### config.mk
export PLATFORM = asap7
export DESIGN_NAME = pulse_stretcher_flat
export DESIGN_NICKNAME = d
export VERILOG_FILES = /design/src/rtl/pulse_stretcher_if.sv /design/src/rtl/pulse_stretcher.sv /design/src/flat_wrapper.sv
export SDC_FILE = /design/constraint.sdc
export NUM_CORES = 1
export LEC_CHECK = 0
export BUFFER_PORTS_ARGS = -buffer_cell BUFx2_ASAP7_75t_R
export CAP_MARGIN = 25
export CORE_MARGIN = 1
export CORE_UTILIZATION = 55
export CORNER = WC
export CTS_BUF_LIST = BUFx4_ASAP7_75t_R
export DETAILED_ROUTE_END_ITERATION = 16
export PLACE_DENSITY_LB_ADDON = 0.1
export SETUP_SLACK_MARGIN = 5.0
export SYNTH_ARGS = -nofsm -noshare
export SYNTH_HDL_FRONTEND = slang
export SYNTH_SLANG_ARGS = --single-unit
### constraint.sdc
# times in ps, capacitances in fF
create_clock -name clk -period 535 [get_ports clk]
set_input_delay 80.25 -clock clk [delete_from_list [all_inputs] [get_ports clk]]
set_output_delay 80.25 -clock clk [all_outputs]
set_load 0.5 [all_outputs]
### src/rtl/pulse_stretcher_if.sv
// rtl/pulse_stretcher_if.sv - event/status bundle between event sources and the pulse stretcher
interface pulse_stretcher_if #(
  parameter int MAX_PENDING = 7
);
  localparam int PW = $clog2(MAX_PENDING + 1);

  logic          pulse_in;
  logic          clear;
  logic          pulse_out;
  logic          busy;
  logic [PW-1:0] pending;
  logic          overflow;

  // Event source side: raises events and aborts, observes the stretched output.
  modport master (
    output pulse_in,
    output clear,
    input  pulse_out,
    input  busy,
    input  pending,
    input  overflow
  );

  // Stretcher side.
  modport slave (
    input  pulse_in,
    input  clear,
    output pulse_out,
    output busy,
    output pending,
    output overflow
  );
endinterface

### src/rtl/pulse_stretcher.sv
// rtl/pulse_stretcher.sv - widens single-cycle events into fixed-width pulses with queued replay
module pulse_stretcher #(
  parameter int HIGH_CYCLES = 25000000,
  parameter int GAP_CYCLES  = 12500000,
  parameter int MAX_PENDING = 7
) (
  input logic              clk,
  input logic              rst,
  pulse_stretcher_if.slave bus
);
  localparam int PW    = $clog2(MAX_PENDING + 1);
  localparam int T_MAX = (HIGH_CYCLES > GAP_CYCLES) ? HIGH_CYCLES : GAP_CYCLES;
  // A single-cycle high and gap would give a zero-width timer; keep at least one bit.
  localparam int CW    = (T_MAX > 1) ? $clog2(T_MAX) : 1;

  localparam logic [1:0] ST_IDLE = 2'd0;
  localparam logic [1:0] ST_HIGH = 2'd1;
  localparam logic [1:0] ST_GAP  = 2'd2;

  localparam logic [CW-1:0] HIGH_LOAD = CW'(HIGH_CYCLES - 1);
  localparam logic [CW-1:0] GAP_LOAD  = CW'(GAP_CYCLES - 1);
  localparam logic [PW-1:0] PEND_MAX  = PW'(MAX_PENDING);

  logic [1:0]    state_q, state_d;
  logic [CW-1:0] timer_q, timer_d;
  logic [PW-1:0] pend_q, pend_d;
  logic          ov_q, ov_d;
  logic          out_q;
  logic          busy_q;
  logic          ev_inc;
  logic          ev_dec;
  logic          timer_zero;

  assign timer_zero = (timer_q == '0);

  // Next-state, timer and pending-queue decisions for this cycle.
  always_comb begin
    state_d = state_q;
    timer_d = timer_q;
    pend_d  = pend_q;
    ov_d    = 1'b0;
    ev_inc  = 1'b0;
    ev_dec  = 1'b0;

    if (bus.clear) begin
      // Abort wins over everything; the same-cycle event is thrown away.
      state_d = ST_IDLE;
      timer_d = '0;
      pend_d  = '0;
    end else begin
      case (state_q)
        ST_IDLE: begin
          if (bus.pulse_in) begin
            state_d = ST_HIGH;
            timer_d = HIGH_LOAD;
          end
        end

        ST_HIGH: begin
          ev_inc = bus.pulse_in;
          if (timer_zero) begin
            state_d = ST_GAP;
            timer_d = GAP_LOAD;
          end else begin
            timer_d = timer_q - 1'b1;
          end
        end

        ST_GAP: begin
          ev_inc = bus.pulse_in;
          if (timer_zero) begin
            // An event arriving on this very cycle counts towards the replay decision.
            if ((pend_q != '0) || bus.pulse_in) begin
              state_d = ST_HIGH;
              timer_d = HIGH_LOAD;
              ev_dec  = 1'b1;
            end else begin
              state_d = ST_IDLE;
              timer_d = '0;
            end
          end else begin
            timer_d = timer_q - 1'b1;
          end
        end

        default: begin
          state_d = ST_IDLE;
          timer_d = '0;
          pend_d  = '0;
        end
      endcase

      // A simultaneous enqueue and replay cancel out, so nothing is dropped even when full.
      if (ev_inc && !ev_dec) begin
        if (pend_q == PEND_MAX) begin
          ov_d = 1'b1;
        end else begin
          pend_d = pend_q + 1'b1;
        end
      end else if (ev_dec && !ev_inc) begin
        pend_d = pend_q - 1'b1;
      end
    end
  end

  // State and registered outputs; outputs follow the next state so they line up with it.
  always_ff @(posedge clk or negedge rst) begin
    if (!rst) begin
      state_q <= ST_IDLE;
      timer_q <= '0;
      pend_q  <= '0;
      ov_q    <= 1'b0;
      out_q   <= 1'b0;
      busy_q  <= 1'b0;
    end else begin
      state_q <= state_d;
      timer_q <= timer_d;
      pend_q  <= pend_d;
      ov_q    <= ov_d;
      out_q   <= (state_d == ST_HIGH);
      busy_q  <= (state_d != ST_IDLE);
    end
  end

  assign bus.pulse_out = out_q;
  assign bus.busy      = busy_q;
  assign bus.pending   = pend_q;
  assign bus.overflow  = ov_q;

endmodule
### src/flat_wrapper.sv
// flat-port wrapper written by rule: the top's interface ports become plain ports
module pulse_stretcher_flat 
#(
  parameter int HIGH_CYCLES = 25000000,
  parameter int GAP_CYCLES  = 12500000,
  parameter int MAX_PENDING = 7
)
  (clk, rst, bus_pulse_in, bus_clear, bus_pulse_out, bus_busy, bus_pending, bus_overflow);
  pulse_stretcher_if #(.MAX_PENDING(MAX_PENDING)) bus_i ();
  input logic clk;
  input logic rst;
  input wire logic [$bits(bus_i.pulse_in)-1:0] bus_pulse_in;
  input wire logic [$bits(bus_i.clear)-1:0] bus_clear;
  output wire logic [$bits(bus_i.pulse_out)-1:0] bus_pulse_out;
  output wire logic [$bits(bus_i.busy)-1:0] bus_busy;
  output wire logic [$bits(bus_i.pending)-1:0] bus_pending;
  output wire logic [$bits(bus_i.overflow)-1:0] bus_overflow;
  assign bus_i.pulse_in = bus_pulse_in;
  assign bus_i.clear = bus_clear;
  assign bus_pulse_out = bus_i.pulse_out;
  assign bus_busy = bus_i.busy;
  assign bus_pending = bus_i.pending;
  assign bus_overflow = bus_i.overflow;
  pulse_stretcher #(.HIGH_CYCLES(HIGH_CYCLES), .GAP_CYCLES(GAP_CYCLES), .MAX_PENDING(MAX_PENDING)) u_core (.clk(clk), .rst(rst), .bus(bus_i));
endmodule
## Yosys cells after proc, flatten, opt, wreduce, memory -nomap -nowiden

Cells that the tools add are included.

- Flip-flop bits (word level): 33
- Input bits: 4
- Word-level logic and storage cells: 51

- Add/subtract/negate cells: 3
- Equal/unequal tests: 5
- Muxes and demuxes: 26
- Reduce and logical (&&, ||, !) cells: 11

Operator list:

| kind | number |
|---|---|
| 25-bit two-way mux | 5 |
| 25-bit one-hot mux with 3 select lines | 1 |
| 25-bit logical NOT | 1 |
| 25-bit by 1-bit subtractor with 25-bit output, second input constant | 1 |
| 3-bit two-way mux | 5 |
| 1-bit two-way mux | 10 |
| 2-bit two-way mux | 4 |
| 2-bit one-hot mux with 3 select lines | 1 |
| 2-bit by 1-bit equality test with 1-bit output, second input constant | 2 |
| 3-bit by 1-bit adder with 3-bit output, second input constant | 1 |
| 3-bit equality test, second input constant | 1 |
| 3-bit inequality test, second input constant | 1 |
| 3-bit nonzero test | 1 |
| 3-bit OR reduction | 1 |
| 3-bit by 1-bit subtractor with 3-bit output, second input constant | 1 |
| 2-bit equality test, second input constant | 1 |
| 1-bit logical AND | 2 |
| 1-bit logical NOT | 2 |
| 2-bit logical NOT | 1 |
| 2-bit nonzero test | 1 |
| 2-bit OR reduction | 1 |
| 1-bit logical OR | 1 |

## Logic depth before layout (Yosys ltp)

Gate-level depths: netlist (run 1).

- Depth in word-level cells: 10
- Mapped depth: 9

## Worst setup path after synthesis (run 1)

Ideal clock, no wire load.

- Path type: flip-flop to flip-flop
- Start point: register u_core.timer_q[0]
- End point: register u_core.timer_q[4]
- Data arrival time: 489.8 ps
- Data required time: 499.6 ps
- Path slack: 9.8 ps
- Cell stages (with the launch flop): 9
- Buffers on the path: 2
- Period minus slack after synthesis: 525.2 ps
- Path through: DFFASRHQNx1 -> AND5x2 -> AND5x2 -> AND4x1 -> BUFx6f -> OA21x2 -> AO21x2 -> BUFx6f -> AO221x2

- Cells in the longest elaborated chain, start to end: 4

RTL lines:

| what | line | RTL |
|---|---|---|
| from (decl) | pulse_stretcher.sv:25 | `logic [CW-1:0] timer_q, timer_d;` |
| from (signal assigned) | pulse_stretcher.sv:117 | `timer_q <= timer_d;` |
| 25-bit by 1-bit subtractor with 25-bit output or 25-bit logical NOT (tied branches) | pulse_stretcher.sv:65, pulse_stretcher.sv:82, pulse_stretcher.sv:34 |  |
| 25-bit two-way mux, on equally long branches | pulse_stretcher.sv:71, pulse_stretcher.sv:61 |  |
| 25-bit one-hot mux with 3 select lines (*) | pulse_stretcher.sv:51 | `case (state_q)` |
| 25-bit two-way mux (*) | pulse_stretcher.sv:45 | `if (bus.clear) begin` |

Mark *: on every way between the ends. The rest lies on a longest branch, timed or not.
A chain may end at the register's enable or synchronous reset.

## Worst setup path in the final report (run 1)

- Start point: register u_core.timer_q[22]
- End point: register u_core.pend_q[0], in the netlist u_core.bus.pending[0]

- Cells in the longest elaborated chain, start to end: 8

RTL lines:

| what | line | RTL |
|---|---|---|
| 25-bit logical NOT (*) | pulse_stretcher.sv:34 | `assign timer_zero = (timer_q == '0);` |
| 1-bit two-way mux (*) | pulse_stretcher.sv:71 | `if (timer_zero) begin` |
| 1-bit two-way mux (*) | pulse_stretcher.sv:51 |  |
| 1-bit two-way mux (*) | pulse_stretcher.sv:45 |  |
| 1-bit logical AND or 1-bit logical NOT (tied branches) | pulse_stretcher.sv:100, pulse_stretcher.sv:94 |  |
| 3-bit two-way mux or 1-bit logical AND (tied branches) | pulse_stretcher.sv:100, pulse_stretcher.sv:94 |  |
| 3-bit two-way mux (*) | pulse_stretcher.sv:94 | `if (ev_inc && !ev_dec) begin` |
| 3-bit two-way mux (*) | pulse_stretcher.sv:45 |  |
| to (signal assigned) | pulse_stretcher.sv:118 | `pend_q <= pend_d;` |
| to (decl) | pulse_stretcher.sv:26 | `logic [PW-1:0] pend_q, pend_d;` |

Mark *: on every way between the ends. The rest lies on a longest branch, timed or not. The select of a mux whose other input is x is not followed.

==> results of run 1 <==
power by group:
group / switching, W / internal (W)
combinational: 0.0000285 / 0.0000276
sequential: 0.00000569 / 0.0000458
clock: 0.0000197 / 0.0000146
total: 0.0000538 / 0.0000880
per-stage QoR:
| stage | cell area (sq um) | power [W] | instances | util, % | hold slack (ps) |
|---|---|---|---|---|---|
| after global routing | 35.2 | 0.000147 | 322 | 64.7 | 27.6 |
| after CTS | 35.2 | 0.000142 | 322 | 64.7 | 27.3 |
| after floorplan | 32.3 | 0.0000996 | 249 | - | 52.0 |
| final | 35.2 | 0.000142 | 322 | 64.7 | 28.3 |
| after global placement | 34.5 | 0.000108 | 314 | 63.4 | 92.6 |
| after detailed placement | 34.5 | 0.000108 | 314 | 63.4 | 93.5 |
worst paths after layout:
kind,from,end,slack (ps),cells past startpoint
hold reg to reg,u_core.timer_q[16],u_core.timer_q[16],93,1
setup / recovery,u_core.timer_q[22],u_core.bus.pending[0],40,7
min in group asynchronous,rst,u_core.timer_q[20],37,1
max in group asynchronous,rst,u_core.timer_q[16],449,1
hold / removal,bus_clear,u_core.bus.pending[2],28,2
setup reg to reg,u_core.timer_q[22],u_core.bus.pending[0],40,7
layout make-up:
cell class                 instances  area (sq um)
clock inverter                     3         0.190
multi-input combinational        145          16.5
timing repair buffer              23          1.68
tap                               54          1.57
inverter                          28          1.22
sequential                        32          12.1
fill                             313          19.2
tie                               32          1.40
clock buffer                       5         0.510
layer usage:
| layer | track usage (%) | vias up |
|---|---|---|
| M4 | 2.02 | 14 |
| M5 | 2.06 | 0 |
| M6 | 0 | 0 |
| M2 | 18.2 | 1273 |
| M3 | 16.7 | 112 |
| M7 | 0 | - |
| M1 | - | 845 |
placed cells by master (no fill, tap or decap), types with 2 or more instances in the layout:
| cell type | netlist | final |
|---|---|---|
| DFFASRHQNx1 | 32 | 32 |
| TIEHIx1 | 1 | 32 |
| INVx1 | 28 | 28 |
| BUFx2 | 8 | 23 |
| AO21x1 | 18 | 18 |
| AND3x1 | 16 | 16 |
| NAND2x1 | 12 | 12 |
| OAI21x1 | 11 | 11 |
| AND2x2 | 10 | 10 |
| AND4x1 | 9 | 9 |
| XNOR2x2 | 7 | 7 |
| OA21x2 | 7 | 7 |
| AO221x2 | 7 | 7 |
| OR3x1 | 5 | 5 |
| BUFx4 | 0 | 5 |
| AND5x1 | 4 | 4 |
| OR4x1 | 4 | 4 |
| AOI21x1 | 4 | 4 |
| AND5x2 | 3 | 3 |
| OR2x2 | 3 | 3 |
| NOR2x1 | 3 | 3 |
| OAI22x1 | 3 | 3 |
| AO221x1 | 3 | 3 |
| XOR2x2 | 2 | 2 |
| OR3x2 | 2 | 2 |
| AO22x1 | 2 | 2 |
| INVx2 | 0 | 2 |
Yosys cell counts, drive strengths merged (2+ instances only):
master     instances
AND2              10
AND3              17
AND4               9
AND5               7
AO21              19
AO22               2
AO221             10
AOI21              4
BUF               12
DFFASRHQN         32
INV               28
NAND2             12
NOR2               3
OA21               7
OAI21             11
OAI22              3
OR2                4
OR3                7
OR4                4
XNOR2              7
XOR2               2
worst max-delay path, stage by stage, from the launching register on:
cell	delay (ps)
DFFASRHQNx1	108
AND4x1	81
AND4x1	61
AND4x1	51
BUFx2	47
OR2x2	47
OA21x2	36
AO32x1	34
kinds of logic after synthesis:
logic type,synth area share (%)
xor+xnor,4.67
simple gates,25.8
buf+inv,7.36
flops,39.2
other cells,0.142
compound gates,22.8
sequential cells by signal (all words and copies together) (netlist names):
register and count:
u_core.bus.pulse_out 1, u_core.bus.overflow 1, u_core.bus.busy 1, u_core.timer_q 25, u_core.bus.pending 3, u_core.state_q 1
==> flow_summary.toml, run 1 <==
[floorplan]
ioPinCount = 10
dieArea_sq_um = 90.2
core_region_area_sq_um = 54.3
initial_utilization_pct = 56.9
rows = 27
die_x_um = 9.50
die_h_um = 9.50

[placement]
place_congestion = 0.561
place.detailed.hpwl_um = 392
dp_slack_ps = 44.9
portBuffers = 9

[layout]
drive_gt1_share_pct = 28.0
area_growth_pct = 13.8
nNetsFinal = 271
num_antenna_cells = 0

[logic_synthesis]
syn_inst = 218
ys_seq_area_share_pct = 39.2
ys.flop_type = "DFFASRHQNx1"
synth_top_cell_by_area = "DFFASRHQNx1"
avgSynthCellArea_sq_um = 0.142
ys_types = 37
synth_top_area_share_pct = 39.2
syn_area_sq_um = 30.9
ys_ff_latch = 32
yosysWarnings = 1
ys_async_sr_fraction_pct = 100
synth_area_leaders = "DFFASRHQNx1 (39%), AO21x1 (5.1%), AND3x1 (4.5%)"

[sta]
rsz0062_at_grt = "no"
fin_tns_setup_ps = 0
finClkSkew_ps = 4.83
slew-limit-headroom_pct = 24.3
setup_viol = 0
hold_viol = 0
slew_viol_final = 0
worst_slack_ps = 40.0
worst_slew_pin_slew_ps = 242
finalCritPeriodShare_pct = 92.5
fin_crit_ps = 495
timing.fmax_ghz = 2.02

[detailed_routing]
wl_m2_um = 207
totalWireLength_um = 546
wl_m3_um = 279
dr_wl_m4_um = 49
route.detailed.drc = 0
top_layer_used = "M5"
antenna_left = 0
drtPass1Iterations = 2
wl_per_cell_um = 1.70
vias_per_cell = 6.97
via_count = 2244
drtIter0Drc = 66

[clock_network]
cts_made_buffers = 5
clk_latency_ps = 79
htree_levels = 2
clock_path_buffers = 2
post_cts_resized = 0
tritoncts = "done"
clk_pin_slew_ps = 32
cts-root-buf = "BUFx4"
cts_hold_buf = 0
cts_setup_buffers = 0
cts_num_sinks = 32

[worst_setup_path]
cp_data_arrival_time_ps = 546
start_kind = "flip-flop"
cp_max_fo = 6
cp.required_ps = 586
worstSetupPathType = "reg -> reg"
cp-end-kind = "flip-flop"

[power]
ir_drop_mv = 1.23
p_per_area_nw_per_um2 = 4040
cellLeakagePower_nw = 337

[hold_path]
hp-class = "in -> reg"

[run]
maxCapViolations = 0

[run_status]
status = "finished clean"

[global_routing]
grt_pass1_wl_um = 922
grt.overflow.total = 0
grt_use_total_pct = 8.03
grt_max_degree = 33
grt_pass1_vias = 2066
No activity file was read; power rests on OpenSTA's default activity.
==> inputs of run 2 (changes only) <==
Settings changed: ABC_AREA from default to 1.
==> run 2 against run 1 <==
Sequential power down 3%; sequential share of layout area shrank 2.1 points; clock power down 5%; non-clock buffer count down 2; clock skew down 0.19 ps; global-route usage is 1.2 points lower; final area is 6.6% higher; hold slack better by 9.2 ps; routed wire length decreased by 6.4%; clock-buffer cell count is the same.
==> flow_summary.toml, run 2 <==
[run_status]
status = "finished clean"

[worst_setup_path]
reg2reg_depth = 8
cp_data_arrival_time_ps = 550
crit_chain = "NAND2x2 -> NOR2x2 -> NAND2x2 -> NOR2x2 -> NAND3x2 -> AND3x1 -> NOR2x1 -> OAI22x1"
worstSetupPathType = "reg -> reg"
cp-end-kind = "flip-flop"
regToRegStartpoint = "u_core.timer_q[1]"
critPathMaxStageDelay_ps = 117
r2r_slack_ps = 31
rr_endpoint = "u_core.timer_q[7]"
start_kind = "flip-flop"
setup.worst_path.start = "u_core.timer_q[1]"
cp-endpoint = "u_core.timer_q[7]"
cp_max_fo = 6
worst_path_max_delay_cell = "DFFASRHQNx1"
cp.required_ps = 581

[detailed_routing]
dr_wl_m4_um = 37
vias_per_cell = 5.93
wl_per_cell_um = 1.44
route.detailed.drc = 0
drtIter0Drc = 49
drtPass1Iterations = 2
wl_m2_um = 213
wl_m3_um = 251
totalWireLength_um = 511
via_count = 2098
antenna_left = 0

[sta]
finClkSkew_ps = 4.64
slew_viol_final = 0
worst_slack_ps = 31.1
rsz0062_at_grt = "no"
fin_tns_setup_ps = 0
finalCritPeriodShare_pct = 94.2
timing.fmax_ghz = 1.98
fin_crit_ps = 504
hold_ws_ps = 37.5
slew-limit-headroom_pct = 31.0
setup_viol = 0
hold_viol = 0
worst_slew_pin_slew_ps = 221

[clock_network]
clk_latency_ps = 78
cts_hold_buf = 0
cts_setup_buffers = 0
cts_made_buffers = 5
clock_path_buffers = 2
post_cts_resized = 0
htree_levels = 2
tritoncts = "done"
cts_num_sinks = 32
cts-root-buf = "BUFx4"
clk_pin_slew_ps = 30

[hold_path]
min_path_cells = 2
hp-class = "in -> reg"

[placement]
place.detailed.hpwl_um = 389
dp_slack_ps = 12.6
place_area_sq_um = 36.6
place_congestion = 0.543
portBuffers = 9

[global_routing]
grt.overflow.total = 0
grt_pass1_vias = 1916
grt_pass1_wl_um = 852
grt_max_degree = 33
grt_use_total_pct = 6.87

[logic_synthesis]
synth_top_cell_by_area = "DFFASRHQNx1"
ys_seq_area_share_pct = 37.0
synthTopCellsByCount = "NAND2x1 (44), INVx1 (38), DFFASRHQNx1 (32)"
synth_top_area_share_pct = 37.0
avgSynthCellArea_sq_um = 0.134
ys_ff_latch = 32
syn_area_sq_um = 32.8
ys_async_sr_fraction_pct = 100
ys_types = 32
syn_inst = 245
ys.flop_type = "DFFASRHQNx1"
synth_most_common_cell = "NAND2x1"
synth_area_leaders = "DFFASRHQNx1 (37%), NAND2x1 (12%), NOR2x1 (6.1%)"
yosysWarnings = 1

[floorplan]
die_x_um = 9.72
ioPinCount = 10
dieArea_sq_um = 94.5
core_region_area_sq_um = 58.0
die_h_um = 9.72
rows = 28
initial_utilization_pct = 56.6

[layout]
mostFrequentLayoutCell = "NAND2x1"
final_cell_mix = "NAND2x1 (44), INVx1 (38), DFFASRHQNx1 (32), TIEHIx1 (32), NOR2x1 (23)"
drive_gt1_share_pct = 23.2
nNetsFinal = 302
area_growth_pct = 14.3
largest_reg_flops = 25
stdcell_area_sq_um = 37.5
top_register = "u_core.timer_q"
num_antenna_cells = 0

[run]
maxCapViolations = 0

[power]
p_per_area_nw_per_um2 = 3380
cellLeakagePower_nw = 344
ir_drop_mv = 0.919
==> run 2: cell count changes in the layout (fill, tap and decap cells not counted), moves of 7 or more <==
cell,delta
INVx1,+10
NOR2x1,+20
AO221x2,-7
AND3x1,-12
XOR2x2,+7
NAND2x1,+32
AND4x1,-8
NAND3x1,+8
AO21x1,-7
==> run 2: worst max-delay path, delay by kind of cell, from the launching register on <==
family,cells,cell delay (ps)
AND/OR/NAND/NOR,7,325
AO/OA/AOI/OAI,1,28
flip-flops,1,117
==> run 2: layout make-up <==
cell class / instances / area [sq um]
multi-input combinational: 167 / 18.2
clock inverter: 2 / 0.117
tie: 32 / 1.40
sequential: 32 / 12.1
inverter: 39 / 1.72
clock buffer: 5 / 0.510
timing repair buffer: 21 / 1.76
tap: 56 / 1.63
fill: 315 / 20.5
==> run 2: layer usage <==
layer	global-route usage [%]	vias to the layer above	part of all wire [%]
M5	1.85	0	1.6
M2	16.1	1157	42
M3	13.5	81	49
M7	0	-	0
M1	-	846	-
M4	1.98	14	7.2
M6	0	0	0
==> run 2: metrics by stage <==
stage          instances  util (%)   power, W
2_1_floorplan        276         -  0.0000886
3_3_place_gp         344      63.1  0.0000944
3_5_place_dp         344      63.1  0.0000947
4_1_cts              351      64.1   0.000127
5_1_grt              354      64.6   0.000132
6_report             354      64.6   0.000127
==> run 2: power breakdown <==
group          leakage (nW)  switching, W  internal, W
clock network          9.67     0.0000184    0.0000140
logic                   267     0.0000251    0.0000186
registers              67.7    0.00000488    0.0000452
total                   344     0.0000484    0.0000777
==> run 2: worst min-delay path by stage <==
stage	startpoint	end	slack, ps
floorplan	rst	u_core.bus.busy	52
global placement	u_core.timer_q[23]	u_core.timer_q[23]	90
detailed placement	u_core.timer_q[23]	u_core.timer_q[23]	91
CTS	bus_clear	u_core.bus.pending[2]	36
global route	bus_clear	u_core.bus.pending[2]	37
finish	bus_clear	u_core.bus.pending[2]	37
==> run 2: kinds of logic (layout without fill, tap and decap cells) <==
group           after synthesis  count (layout)  synth area share [%]
compound gates               50              50                  17.3
fa+ha+maj                     1               1                 0.400
xor+xnor                     12              12                  5.87
flops                        32              32                  37.0
other cells                   1              32                 0.133
buf+inv                      45              67                  7.38
simple gates                104             104                  31.9
==> inputs of run 3 (changes only) <==
Settings changed: BUFFER_PORTS_ARGS -buffer_cell BUFx2_ASAP7_75t_R to -buffer_cell BUFx4_ASAP7_75t_R.
==> run 3 against run 2 <==
Global-route usage grew 0.11 points; hold slack lost 23 ps; total power grew 1.8%; routed wire length shrank 0.20%; utilization grew 0.58 points; clock power grew 4%; flip-flop and latch count is the same; maximum frequency shrank 0.14%; first-iteration DRC count shrank 10%; critical path type unchanged; largest cell class unchanged.
==> flow_summary.toml, run 3 (synthesis results as in run 2) <==
[floorplan]
rows = 28
core_region_area_sq_um = 58.0
dieArea_sq_um = 94.5
die_x_um = 9.72
die_h_um = 9.72
initial_utilization_pct = 56.6
ioPinCount = 10

[sta]
worst_slack_ps = 30.4
fin_tns_setup_ps = 0
hold_viol = 0
worst_slew_pin_slew_ps = 154
slew_viol_final = 0
finClkSkew_ps = 5.19
fin_crit_ps = 505
hold_ws_ps = 14.6
setup_viol = 0
finalCritPeriodShare_pct = 94.3
rsz0062_at_grt = "no"
timing.fmax_ghz = 1.98
slew-limit-headroom_pct = 52.0

[clock_network]
htree_levels = 2
clk_pin_slew_ps = 32
cts_hold_buf = 0
cts_made_buffers = 5
clk_latency_ps = 79
tritoncts = "done"
clock_path_buffers = 2
cts-root-buf = "BUFx4"
cts_num_sinks = 32

[placement]
dp_slack_ps = 0.677
dp_cells = 347
place_area_sq_um = 36.9
place.detailed.hpwl_um = 397
place_congestion = 0.527
portBuffers = 9

[global_routing]
grt_pass1_vias = 2013
grt.overflow.total = 0
m2_usage_pct = 15.1
m4_usage_pct = 2.11
grt_busiest_layer = "M2"
use_m3_pct = 15.0
grt_use_total_pct = 6.97
grt_pass1_wl_um = 874
grt_max_degree = 33

[power]
ir_drop_mv = 1.06
cellLeakagePower_nw = 350
p_per_area_nw_per_um2 = 3410

[detailed_routing]
dr_wl_m4_um = 37
wl_m2_um = 202
drtIter0Drc = 44
antenna_left = 0
totalWireLength_um = 510
vias_per_cell = 5.99
wl_m3_um = 263
drtPass1Iterations = 2
via_count = 2143
wl_per_cell_um = 1.42
route.detailed.drc = 0

[worst_setup_path]
reg2reg_depth = 10
cp_max_fo = 6
cp.required_ps = 584
start_kind = "flip-flop"
worstSetupPathType = "reg -> reg"
cp_data_arrival_time_ps = 554
cp-end-kind = "flip-flop"

[layout]
area_growth_pct = 15.3
drive_gt1_share_pct = 24.5
final_cell_mix = "NAND2x1 (44), INVx1 (38), DFFASRHQNx1 (32), TIEHIx1 (32), NOR2x1 (23)"
largest_reg_flops = 25
top_register = "u_core.timer_q"
fillers = 343
mostFrequentLayoutCell = "NAND2x1"
layout.cells.non_filler = 358
stdcell_area_sq_um = 37.8
num_antenna_cells = 0
nNetsFinal = 305

[hold_path]
hp-class = "in -> async"

[run]
maxCapViolations = 0

[run_status]
status = "finished clean"
-- run 3: stage by stage --
| stage | power, W | util [%] |
|---|---|---|
| final | 0.000129 | 65.2 |
| after global routing | 0.000134 | 65.2 |
| after CTS | 0.000129 | 65.2 |
| after detailed placement | 0.0000956 | 63.6 |
| after global placement | 0.0000954 | 63.6 |
| after floorplan | 0.0000886 | - |
-- run 3: power breakdown --
group,internal (W),total (W),switching [W]
combinational,0.0000192,0.0000451,0.0000256
clock,0.0000143,0.0000338,0.0000194
sequential,0.0000451,0.0000499,0.00000469
total,0.0000787,0.000129,0.0000497
-- run 3: what timing repair did --
| action | 4_1_cts | 5_1_grt |
|---|---|---|
| setup buffers | 3 | 0 |
| setup endpoints to repair | 2 | 1 |
| resized for setup | 0 | 1 |
| pin swaps | 1 | 0 |
-- run 3: path summary, 6_finish.rpt --
kind / from / endpoint / slack (ps)
setup / recovery: u_core.timer_q[1] / u_core.timer_q[3] / 30
hold / removal: rst / u_core.timer_q[20] / 15
setup reg to reg: u_core.timer_q[1] / u_core.timer_q[3] / 30
hold reg to reg: u_core.timer_q[23] / u_core.timer_q[23] / 89
max in group asynchronous: rst / u_core.bus.pending[0] / 482
min in group clk: bus_clear / u_core.bus.pending[2] / 33
-- run 3: critical path, cell delays in order (launching register included) --
cell and delay, ps:
DFFASRHQNx1 117, NAND2x2 41, NOR2x2 28, NAND2x2 33, NOR2x2 39, NAND3x2 43, NAND2x2 22, AOI21x1 38
BUFx2 57, OAI21x1 27, NAND3x1 26
-- run 3: final cells by class --
class | count | area [sq um] | share of cell area [%]
Sequential cell | 32 | 12.1 | 32.1
Timing Repair Buffer | 24 | 2.03 | 5.36
Tie cell | 32 | 1.40 | 3.70
Multi-Input combinational cell | 167 | 18.2 | 48.2
Clock inverter | 3 | 0.175 | 0.463
Clock buffer | 5 | 0.510 | 1.35
Tap cell | 56 | 1.63 | 4.32
Inverter | 39 | 1.72 | 4.55
-- run 3: layer usage --
| metal | vias up | share of wire, % |
|---|---|---|
| M1 | 853 | - |
| M2 | 1194 | 40 |
| M3 | 84 | 52 |
| M4 | 12 | 7.3 |
| M5 | 0 | 1.4 |
| M6 | 0 | 0 |
| M7 | - | 0 |
